--- src/rtl/barrel_shifter_dir.sv ---
// Logarithmic barrel shifter: SLL/SRL/ROL/ROR of a 2**NUM_STAGE-bit word, registered result.
// Define BARREL_SHIFTER_PIPELINE_EN to register every stage (latency NUM_STAGE instead of 1).
module barrel_shifter_dir #(
    parameter int NUM_STAGE = 4
) (
    input  logic                        clock,
    input  logic                        reset,
    input  logic                        valid_in,
    input  logic [NUM_STAGE-1:0]        cntrl,
    input  logic [(2**NUM_STAGE)-1:0]   data_in,
    input  logic [1:0]                  dir,
    output logic [(2**NUM_STAGE)-1:0]   data_out,
    output logic                        valid_out
);

    localparam int W = 2**NUM_STAGE;

    // One stage: apply the selected operation by a fixed distance sh (sh <= W/2).
    function automatic logic [W-1:0] shift_step(input logic [W-1:0] x,
                                                input logic [1:0]   op,
                                                input int           sh);
        logic [W-1:0] r;
        case (op)
            2'b00:   r = x << sh;
            2'b01:   r = x >> sh;
            2'b10:   r = (x << sh) | (x >> (W - sh));
            default: r = (x >> sh) | (x << (W - sh));
        endcase
        return r;
    endfunction

`ifdef BARREL_SHIFTER_PIPELINE_EN

    genvar gi;
    generate
        for (gi = 0; gi < NUM_STAGE; gi++) begin : stage_g
            localparam int SH = 2**gi;

            logic [W-1:0]           in_data;
            logic                   in_valid;
            logic [1:0]             in_dir;
            logic [NUM_STAGE-1:gi]  in_cntrl;
            logic [W-1:0]           out_d;
            logic [W-1:0]           data_q;
            logic                   valid_q;

            if (gi == 0) begin : g_src
                assign in_data  = data_in;
                assign in_valid = valid_in;
                assign in_dir   = dir;
                assign in_cntrl = cntrl;
            end else begin : g_src
                assign in_data  = stage_g[gi-1].data_q;
                assign in_valid = stage_g[gi-1].valid_q;
                assign in_dir   = stage_g[gi-1].g_carry.dir_q;
                assign in_cntrl = stage_g[gi-1].g_carry.cntrl_q;
            end

            assign out_d = in_cntrl[gi] ? shift_step(in_data, in_dir, SH) : in_data;

            // Data loads only on valid beats so the final stage holds its last result.
            always_ff @(posedge clock) begin
                if (reset) begin
                    data_q  <= '0;
                    valid_q <= 1'b0;
                end else begin
                    valid_q <= in_valid;
                    if (in_valid) begin
                        data_q <= out_d;
                    end
                end
            end

            // Only the control bits still needed downstream are carried forward.
            if (gi < NUM_STAGE - 1) begin : g_carry
                logic [1:0]               dir_q;
                logic [NUM_STAGE-1:gi+1]  cntrl_q;

                always_ff @(posedge clock) begin
                    if (in_valid) begin
                        dir_q   <= in_dir;
                        cntrl_q <= in_cntrl[NUM_STAGE-1:gi+1];
                    end
                end
            end
        end
    endgenerate

    assign data_out  = stage_g[NUM_STAGE-1].data_q;
    assign valid_out = stage_g[NUM_STAGE-1].valid_q;

`else

    logic [W-1:0] data_d;
    logic [W-1:0] data_q;
    logic         valid_q;

    genvar gi;
    generate
        for (gi = 0; gi < NUM_STAGE; gi++) begin : stage_g
            localparam int SH = 2**gi;

            logic [W-1:0] in_d;
            logic [W-1:0] out_d;

            if (gi == 0) begin : g_src
                assign in_d = data_in;
            end else begin : g_src
                assign in_d = stage_g[gi-1].out_d;
            end

            assign out_d = cntrl[gi] ? shift_step(in_d, dir, SH) : in_d;
        end
    endgenerate

    assign data_d = stage_g[NUM_STAGE-1].out_d;

    always_ff @(posedge clock) begin
        if (reset) begin
            data_q  <= '0;
            valid_q <= 1'b0;
        end else begin
            valid_q <= valid_in;
            if (valid_in) begin
                data_q <= data_d;
            end
        end
    end

    assign data_out  = data_q;
    assign valid_out = valid_q;

`endif

endmodule

--- config.mk ---
export PLATFORM = ihp-sg13g2
export DESIGN_NAME = barrel_shifter_dir
export DESIGN_NICKNAME = d
export VERILOG_FILES = /design/src/rtl/barrel_shifter_dir.sv
export SDC_FILE = /design/constraint.sdc
export NUM_CORES = 1
export LEC_CHECK = 0
export BUFFER_PORTS_ARGS = -buffer_cell sg13g2_buf_2
export CORE_UTILIZATION = 41
export CTS_CLUSTER_SIZE = 4
export DETAILED_ROUTE_END_ITERATION = 16
export PLACE_DENSITY_LB_ADDON = 0.25
export RECOVER_POWER = 25
export SYNTH_ARGS = -nofsm -noshare
export SYNTH_HDL_FRONTEND = slang
export SYNTH_SLANG_ARGS = --single-unit
export TNS_END_PERCENT = 5
--- constraint.sdc ---
create_clock -name clock -period 1.65 [get_ports clock]
set_clock_uncertainty 0.1 [all_clocks]
set_input_delay 0.2475 -clock clock [delete_from_list [all_inputs] [get_ports clock]]
set_output_delay 0.2475 -clock clock [all_outputs]
set_load 0.01 [all_outputs]
After elaboration in Yosys (flattened, before gate mapping)
Cells that the tools add are included.
{"block": "totals", "reg_bits": 17, "wordCells": 20}
{"block": "classes", "eq_ne": 2, "muxes": 8, "n_bitwise": 7, "reduce_logical": 1}
{"cell": "$pmux W16 S3", "count": 3}
{"cell": "$mux W16", "count": 4}
{"cell": "$pmux W16 S2", "count": 1}
{"cell": "$or A12 B16 Y16", "count": 1}
{"cell": "$or A14 B16 Y16", "count": 1}
{"cell": "$or A15 B16 Y16", "count": 1}
{"cell": "$or A16 B1 Y16", "count": 1}
{"cell": "$or A16 B2 Y16", "count": 1}
{"cell": "$or A16 B4 Y16", "count": 1}
{"cell": "$or A8 B16 Y16", "count": 1}
{"cell": "$eq A2 B1 Y1 const B", "count": 1}
{"cell": "$eq A2 B2 Y1 const B", "count": 1}
{"cell": "$logic_not A2 Y1", "count": 1}

Depth between registers and ports, before layout
Gate-level depths: netlist of the first run.
{"block": "depth", "ltp_word": 12, "depth_mapped": 9}

Worst setup path before layout of the first run
OpenSTA, ideal clock, no wires.
{"block": "synth_path", "path_kind": "input to register", "start": "in dir[0]", "end": "reg data_q[8], in the netlist data_out[8]", "setup_ns": 0.119, "arrival_time_ns": 1.110, "slack_ns": 0.321, "cell_stages": 8, "n_path_buf": 2, "path_cell_list": "buf_16 buf_16 mux2_1 mux2_1 mux4_1 a221oi_1 o21ai_1 nor2b_1"}
{"block": "synth_between", "elab_chain_cells": 12, "word_cells_on_any_way": 16, "cone_classes": "eq/ne (2); mux (8); bitwise (5); reduce/logical (1)"}
{"element": "start: declaration", "line_no": "11", "rtl": "input logic [1:0] dir,"}
{"element": "$eq A2 B2 Y1, or another cell as far along", "line_no": "23", "rtl": "case (op)"}
{"element": "$pmux W16 S3", "line_no": "23"}
{"element": "$mux W16", "line_no": "112", "rtl": "assign out_d = cntrl[gi] ? shift_step(in_d, dir, SH) : in_d;"}
{"element": "$or A14 B16 Y16 or $or A16 B2 Y16 (tied branches)", "line_no": "27, 26"}
{"element": "$pmux W16 S3", "line_no": "23"}
{"element": "$mux W16", "line_no": "112"}
{"element": "$or A12 B16 Y16 or $or A16 B4 Y16 (tied branches)", "line_no": "27, 26"}
{"element": "$pmux W16 S3", "line_no": "23"}
{"element": "$mux W16", "line_no": "112"}
{"element": "$or A8 B16 Y16", "line_no": "26, 27"}
{"element": "$pmux W16 S2", "line_no": "23"}
{"element": "$mux W16 *", "line_no": "112"}
{"element": "end signal: assignment", "line_no": "125", "rtl": "data_q <= data_d;"}
{"element": "end: declaration", "line_no": "95", "rtl": "logic [W-1:0] data_q;"}
Mark *: on every way between the ends. The rest lies on a longest branch, timed or not.
A chain may end at the register's enable or synchronous reset.

Worst setup path after layout of the first run
{"block": "layout_path", "start": "in dir[0]", "end": "reg data_q[2], in the netlist data_out[2]"}
The elaborated chain is that of the path after synthesis.

==> results of run 1 <==
==> metrics by stage <==
step                 util  cell area [µm²]  power, W
floorplan               -             5060  0.000977
global placement    0.457             5300   0.00109
detailed placement  0.457             5300   0.00110
CTS                 0.465             5390   0.00132
global route        0.464             5370   0.00139
finish              0.464             5370   0.00131
==> area by class of cell <==
type | instances | area, µm²
Fill cell | 754 | 6210
Multi-Input combinational cell | 304 | 3420
Timing Repair Buffer | 102 | 853
Sequential cell | 17 | 833
Tie cell | 17 | 123
Clock buffer | 5 | 72.6
Inverter | 9 | 52.6
Clock inverter | 3 | 16.3
==> path summary, 6_finish.rpt <==
check | startpoint | to | slack, ns
worst max-delay path | dir[0] | data_out[2]$_SDFFE_PP0P_ | 0.15
worst min-delay path | reset | valid_out$_SDFF_PP0_ | 0.10
worst max register to register | data_out[0]$_SDFFE_PP0P_ | data_out[0]$_SDFFE_PP0P_ | 0.82
worst min register to register | data_out[15]$_SDFFE_PP0P_ | data_out[15]$_SDFFE_PP0P_ | 0.23
==> report_power, final <==
part / total [W] / switching (W) / internal (W)
combinational: 0.000487 / 0.000278 / 0.000209
sequential: 0.000608 / 0.0000105 / 0.000597
clock: 0.000218 / 0.000101 / 0.000117
==> cells by family (layout without fill, tap and decap cells) <==
kind of cell / Yosys count / in the layout / synth area share
AOI/OAI and AO/OA: 142 / 142 / 0.298
buffers and inverters: 55 / 119 / 0.138
DFF: 17 / 17 / 0.168
muxes: 51 / 51 / 0.195
other: 1 / 17 / 0.00147
and+or+nand+nor: 111 / 111 / 0.199
==> state kept, by name, indices dropped and copies added (netlist names) <==
signal / cells
data_out: 16
valid_out: 1
==> critical path, stage by stage <==
cell and delay, ns:
buf_2 0.12, buf_2 0.15, nor2b_1 0.09, buf_1 0.17
and2_1 0.11, a221oi_1 0.14, a22oi_1 0.14, a221oi_1 0.23
nor2_1 0.06
==> layout by cell type (no fill, tap or decap) <==
master,instances
o21ai_1,57
buf_1,54
buf_2,45
mux2_1,41
a21oi_1,33
nor2_1,28
a22oi_1,20
a221oi_1,19
dfrbpq_1,17
tiehi,17
nand3_1,14
and2_1,13
a21o_1,13
nand2_1,11
inv_1,10
mux2_2,9
nor2b_1,8
or2_1,8
nand2b_1,8
nor3_1,7
buf_4,7
or3_1,6
and3_1,3
inv_2,2
nand4_1,2
and2_2,1
mux4_1,1
nand3b_1,1
and4_1,1
buf_8,1
==> layer usage <==
layer	share of wire	wire length [µm]	vias up	GRT usage
Metal5	0	0	-	0
Metal4	0.043	525	0	0.00305
Metal3	0.45	5500	85	0.124
Metal2	0.51	6220	1411	0.193
Metal1	-	-	1530	-
==> flow_summary.toml, run 1 <==
[routing]
first_pass_iters = 4
drt_iter0_drc = 195
dr_total_vias = 3026
drc = 0
via_per_inst = 6.62
wirelength_um = 12200
ant_nets = 0
wire_per_inst_um = 26.8

[clocking]
clockBufferDepth = 2
clock_latency_ns = 0.18
cts_tree = "done"
cts.sinks = 17
cts_setup_buffers = 0
h-tree-depth = 2
clk_pin_slew_worst_paths_ns = 0.04
root_buffer = "buf_4"
postCtsHoldBufs = 0
ctsResizeCount = 0
cts_inserted_buffers = 5

[die]
die_area_mm2 = 0.0210
initial_core_util = 0.427
die_w_um = 145
taps = 0
io_pins = 42
die_y_um = 145
rows = 28
core_mm2 = 0.0116

[synth]
ys.flop_type = "dfrbpq_1"
synthCells = 377
yosysSeqAreaShare = 0.168
synth_area_leaders = "dfrbpq_1 (17%), mux2_1 (15%), o21ai_1 (10%)"
yosys_warnings = 1
synth_most_common_cell = "o21ai_1"
synth_cell_type_count = 32
avgSynthCellArea_um2 = 13.1
netlist_area_mm2 = 0.00494
ys_ff_latch = 17
synth_top_area_cell = "dfrbpq_1"
synth_top_area_share = 0.168
synth_commonest_cells = "o21ai_1 (57), mux2_1 (41), a21oi_1 (33)"

[setup_path]
critPathMaxFanout = 8
endpoint_kind = "flip-flop"
crit_type = "primary input to flip-flop"
rr_worst_depth = 5
required_ns = 1.62
crit_arrival_ns = 1.46
cp-start-kind = "primary input"

[placement]
pre_cts_ws_ns = -0.0103
portBuffers = 41
gp_congestion = 0.528
dp_cells = 449
dpl.hpwl_um = 10200

[power]
power_leakage_nw = 406
p_per_area_mw_per_mm2 = 244
ir_worst_vdd_mv = 3.60

[global_routing]
grt_max_degree = 9
grt_pass1_vias = 3132
grtUsageTotal = 0.0779
overflow = 0
antenna_found_initial = 0
grt_pass1_wl_um = 19300

[final_layout]
finalNetCount = 481
syn2layout_area_growth_pct = 8.62
drive_above_1_share = 0.142
antenna_cells = 0
fin_cells = 457

[sta]
maxSlewViolCount = 0
timing.slew.headroom = 0.869
drv_fanout = 0
hold_violations = 0
fin_crit_sh = 0.908
max_freq_ghz = 0.668
holdWs_ns = 0.101
rsz0062_at_grt = "no"
final.setup.worst_slack_ns = 0.152
setup_violations = 0
tns_ns = 0
fin_crit_ns = 1.50
tightestPinTransition_ns = 0.328

[min_path]
min_path_type = "primary input to flip-flop"
min_path_cells = 2

[status]
status = "finished clean"

[run]
drv_cap = 0
Power figures use the tool's default switching activity.
==> run 2: changes to the inputs <==
ABC_AREA = 1   (was unset)
==> flow_summary.toml, run 2 <==
[placement]
dpl.hpwl_um = 7780
portBuffers = 41
gp_congestion = 0.446
pre_cts_ws_ns = 0.0613
placed_area_mm2 = 0.00448

[synth]
yosysSeqAreaShare = 0.204
synth_top_area_share = 0.318
synth_top_area_cell = "nand3_1"
avgSynthCellArea_um2 = 11.4
synth_cell_type_count = 21
netlist_area_mm2 = 0.00408
synth_most_common_cell = "nand3_1"
synthCells = 358
ys.flop_type = "dfrbpq_1"
synth_commonest_cells = "nand3_1 (143), nand2_1 (42), a21o_1 (32)"
ys_ff_latch = 17
yosys_warnings = 1
synth_area_leaders = "nand3_1 (32%), dfrbpq_1 (20%), a21o_1 (10%)"

[routing]
via_per_inst = 6.00
wire_per_inst_um = 21.4
wirelength_um = 9320
dr_wl_metal4_um = 263
metal2_length_um = 5710
dr_total_vias = 2608
first_pass_iters = 4
drc = 0
ant_nets = 0
wl_metal3_um = 3320
drt_iter0_drc = 193

[die]
core_mm2 = 0.00977
die_y_um = 135
taps = 0
io_pins = 42
die_area_mm2 = 0.0182
rows = 26
initial_core_util = 0.418
die_w_um = 135

[clocking]
cts.sinks = 17
clk_pin_slew_worst_paths_ns = 0.04
h-tree-depth = 2
postCtsHoldBufs = 0
root_buffer = "buf_4"
cts_setup_buffers = 0
clockBufferDepth = 2
cts_inserted_buffers = 5
cts_tree = "done"
clock_latency_ns = 0.19
ctsResizeCount = 0

[sta]
tns_ns = 0
drv_fanout = 0
max_freq_ghz = 0.692
timing.slew.headroom = 0.921
fin_crit_ns = 1.45
rsz0062_at_grt = "no"
tightestPinTransition_ns = 0.199
fin_crit_sh = 0.876
hold_violations = 0
maxSlewViolCount = 0
setup_violations = 0
final.setup.worst_slack_ns = 0.205

[setup_path]
required_ns = 1.62
worstPathCellList = "buf_2 > buf_1 > nand3_1 > nand3_1 > nand3_1 > nand3_1 > nand3_1 > nand3_1 > nand2_1 > nor2b_1 > nor2b_1"
crit_top_cell = "nand3_1"
endpoint_kind = "flip-flop"
cpPeakStageDelay_ns = 0.19
crit_arrival_ns = 1.41
crit_type = "primary input to flip-flop"
cp-start-kind = "primary input"
critPathMaxFanout = 8
cpLargestDelayFamily = "simple AND/OR/NAND/NOR gates"
critical-path-slowest-cell = "buf_1"
worst-path-buf-inv = 2

[global_routing]
grt_max_degree = 9
grtUsageTotal = 0.0707
grt_pass1_wl_um = 15000
antenna_found_initial = 0
overflow = 0
grt_pass1_vias = 2488

[final_layout]
antenna_cells = 0
syn2layout_area_growth_pct = 11.4
largest_reg_flops = 16
finalNetCount = 459
layout_commonest_cell = "nand3_1"
drive_above_1_share = 0.129
multi_input_area_mm2 = 0.00273
utilization = 0.466
final_cell_mix = "nand3_1 (143), nand2_1 (42), buf_1 (42), buf_2 (35), a21o_1 (32)"
final_area_mm2 = 0.00455
seqCellArea_um2 = 833
nFillCells = 665

[power]
swShare = 0.277
ir_worst_vdd_mv = 3.35
clockPowerShare = 0.181
p_per_area_mw_per_mm2 = 265
p_int_w = 0.000871
seq_power_share = 0.500
p_switching_w = 0.000333
combPwrFrac = 0.319
power_leakage_nw = 335

[status]
status = "finished clean"

[min_path]
min_path_type = "primary input to flip-flop"

[run]
drv_cap = 0
run 2: cells by family (layout without fill, tap and decap cells):
group / count (synthesis) / after routing / share of synthesized area
compound gates: 52 / 52 / 0.148
buf+inv: 47 / 108 / 0.125
flops: 17 / 17 / 0.204
other cells: 1 / 17 / 0.00178
simple gates: 241 / 241 / 0.521
run 2: through the flow:
stage	total power [W]	instances	hold WS, ns
after floorplan	0.000895	374	0.259
after global placement	0.000986	427	0.249
after detailed placement	0.000992	427	0.255
after CTS	0.00121	435	0.205
after global routing	0.00128	435	0.211
final	0.00120	435	0.207
run 2: final cells by class:
type / instances / area share
timing repair buffer: 78 / 0.140
inverter: 22 / 0.0299
clock buffer: 5 / 0.0159
tie: 17 / 0.0271
clock inverter: 3 / 0.00359
multi-input combinational: 293 / 0.600
sequential: 17 / 0.183
run 2: final timing paths:
| kind | to | cells after the start | from | slack (ns) |
|---|---|---|---|---|
| worst max-delay path | data_out[1]$_SDFFE_PP0P_ | 11 | cntrl[0] | 0.20 |
| worst min-delay path | data_out[6]$_SDFFE_PP0P_ | 3 | reset | 0.21 |
| worst max register to register | data_out[8]$_SDFFE_PP0P_ | 3 | data_out[8]$_SDFFE_PP0P_ | 1.01 |
| worst min register to register | data_out[2]$_SDFFE_PP0P_ | 3 | data_out[2]$_SDFFE_PP0P_ | 0.26 |
run 2: tightest hold or removal path, delay by kind of cell:
kind / cells / cell delay (ns)
AO/OA/AOI/OAI: 1 / 0.05
AND/OR/NAND/NOR: 1 / 0.07
buffers and inverters: 1 / 0.10
run 2: power groups by stage:
| stage | clock [W] | combinational, W | sequential (W) |
|---|---|---|---|
| after floorplan | 0 | 0.000281 | 0.000614 |
| after global placement | 0 | 0.000378 | 0.000608 |
| after detailed placement | 0 | 0.000383 | 0.000609 |
| after CTS | 0.000226 | 0.000385 | 0.000603 |
| after global routing | 0.000249 | 0.000430 | 0.000605 |
| final | 0.000218 | 0.000384 | 0.000602 |
run 2: metal layers:
metal	global-route usage	part of all wire
Metal4	0	0.028
Metal5	0	0.0026
Metal3	0.0926	0.36
Metal2	0.204	0.61
==> run 3: changes to the inputs <==
clock period = 1.3 ns   (was 1.65 ns; I/O delays follow)
==> flow_summary.toml, run 3 (synthesis results as in run 2) <==
[status]
status = "finished clean"

[routing]
drc = 0
dr_wl_metal4_um = 215
ant_nets = 0
wirelength_um = 9480
drt_iter0_drc = 210
metal2_length_um = 5770
via_per_inst = 5.77
maxUsedRoutingLayer = "Metal4"
first_pass_iters = 4
wire_per_inst_um = 20.5
wl_metal3_um = 3500
dr_total_vias = 2668

[placement]
placed_area_mm2 = 0.00472
gp_congestion = 0.502
dpl.hpwl_um = 7900
portBuffers = 41

[global_routing]
antenna_found_initial = 0
grtUsageTotal = 0.0724
overflow = 0
grt_pass1_wl_um = 15500
grt_pass1_vias = 2575
grt_max_degree = 9

[clocking]
clock_latency_ns = 0.18
clockBufferDepth = 2
postCtsHoldBufs = 0
cts_inserted_buffers = 5
cts.sinks = 17
cts_tree = "done"
clk_pin_slew_worst_paths_ns = 0.04
root_buffer = "buf_4"
h-tree-depth = 2

[die]
initial_core_util = 0.418
taps = 0
io_pins = 42
rows = 26
die_y_um = 135
core_mm2 = 0.00977
die_area_mm2 = 0.0182
die_w_um = 135

[power]
p_per_area_mw_per_mm2 = 321
power_leakage_nw = 318
ir_worst_vdd_mv = 3.45

[sta]
setup_violations = 0
timing.slew.headroom = 0.913
rsz0062_at_grt = "yes"
fin_crit_ns = 1.21
drv_fanout = 0
maxSlewViolCount = 0
tightestPinTransition_ns = 0.217
tns_ns = 0
fin_crit_sh = 0.932
holdWs_ns = 0.143
hold_violations = 0
max_freq_ghz = 0.825

[final_layout]
drive_above_1_share = 0.182
nFillCells = 637
largest_reg_flops = 16
antenna_cells = 0
layout_commonest_cell = "nand3_1"
utilization = 0.504
final_cell_mix = "nand3_1 (143), buf_1 (48), buf_2 (46), nand2_1 (41), a21o_1 (32)"
finalNetCount = 486
syn2layout_area_growth_pct = 20.5
final_area_mm2 = 0.00492

[setup_path]
required_ns = 1.27
critPathMaxFanout = 8
crit_type = "primary input to flip-flop"
endpoint_kind = "flip-flop"
cp-start-kind = "primary input"
crit_arrival_ns = 1.18
r2r_setup_slack_ns = 0.66

[run]
drv_cap = 0

[min_path]
min_path_type = "primary input to flip-flop"
[run 3: cell types whose count changed in the layout (fill, tap and decap cells not counted)]
cell | before | now
buf_8 | 0 | 5
buf_2 | 35 | 46
nand2_2 | 6 | 7
buf_1 | 42 | 48
nand2b_2 | 0 | 6
nand2b_1 | 16 | 10
buf_4 | 6 | 11
nand2_1 | 42 | 41
[run 3: timing repair]
item                       in CTS  in global routing
setup endpoints to repair       0                 16
setup buffers                   0                  8
resized for setup               0                 13
[run 3: power breakdown]
group / internal (W) / switching, W
combinational: 0.000243 / 0.000293
clock: 0.000148 / 0.000129
sequential: 0.000753 / 0.0000110
total: 0.00114 / 0.000434
[run 3: path summary, 6_finish.rpt]
kind | startpoint | to | depth (start not counted)
worst max-delay path | cntrl[0] | data_out[13]$_SDFFE_PP0P_ | 13
worst min-delay path | reset | data_out[12]$_SDFFE_PP0P_ | 3
worst max register to register | data_out[3]$_SDFFE_PP0P_ | data_out[3]$_SDFFE_PP0P_ | 3
worst min register to register | data_out[2]$_SDFFE_PP0P_ | data_out[2]$_SDFFE_PP0P_ | 3
[run 3: layout make-up]
| type | count | area, µm² | share of cell area |
|---|---|---|---|
| clock inverters | 3 | 16.3 | 0.00332 |
| flip-flops and latches | 17 | 833 | 0.169 |
| multi-input cells | 293 | 2770 | 0.563 |
| repair buffers | 105 | 971 | 0.197 |
| tie cells | 17 | 123 | 0.0251 |
| clock buffers | 5 | 72.6 | 0.0147 |
| inverters | 22 | 136 | 0.0277 |
[run 3: stage by stage]
stage	power [W]	setup slack [ns]	cells
2_1_floorplan	0.00114	0.126	374
3_3_place_gp	0.00128	-0.125	446
3_5_place_dp	0.00129	-0.171	446
4_1_cts	0.00157	0.0268	454
5_1_grt	0.00168	-0.0319	462
6_report	0.00158	0.0882	462
[run 3: critical path, cell delays in order]
cell and delay [ns]:
buf_2 0.09, inv_2 0.07, buf_8 0.09, a21oi_2 0.05, nand2_1 0.09, nand3_1 0.06
nand3_1 0.13, nand3_1 0.07, nand3_1 0.10, nand3_1 0.06, nand2_1 0.05, nor2b_1 0.07
nor2b_1 0.04
[run 3: layer usage]
layer	track usage	vias up
Metal5	0	-
Metal1	-	1432
Metal2	0.204	1181
Metal3	0.0973	55
Metal4	0.00156	0
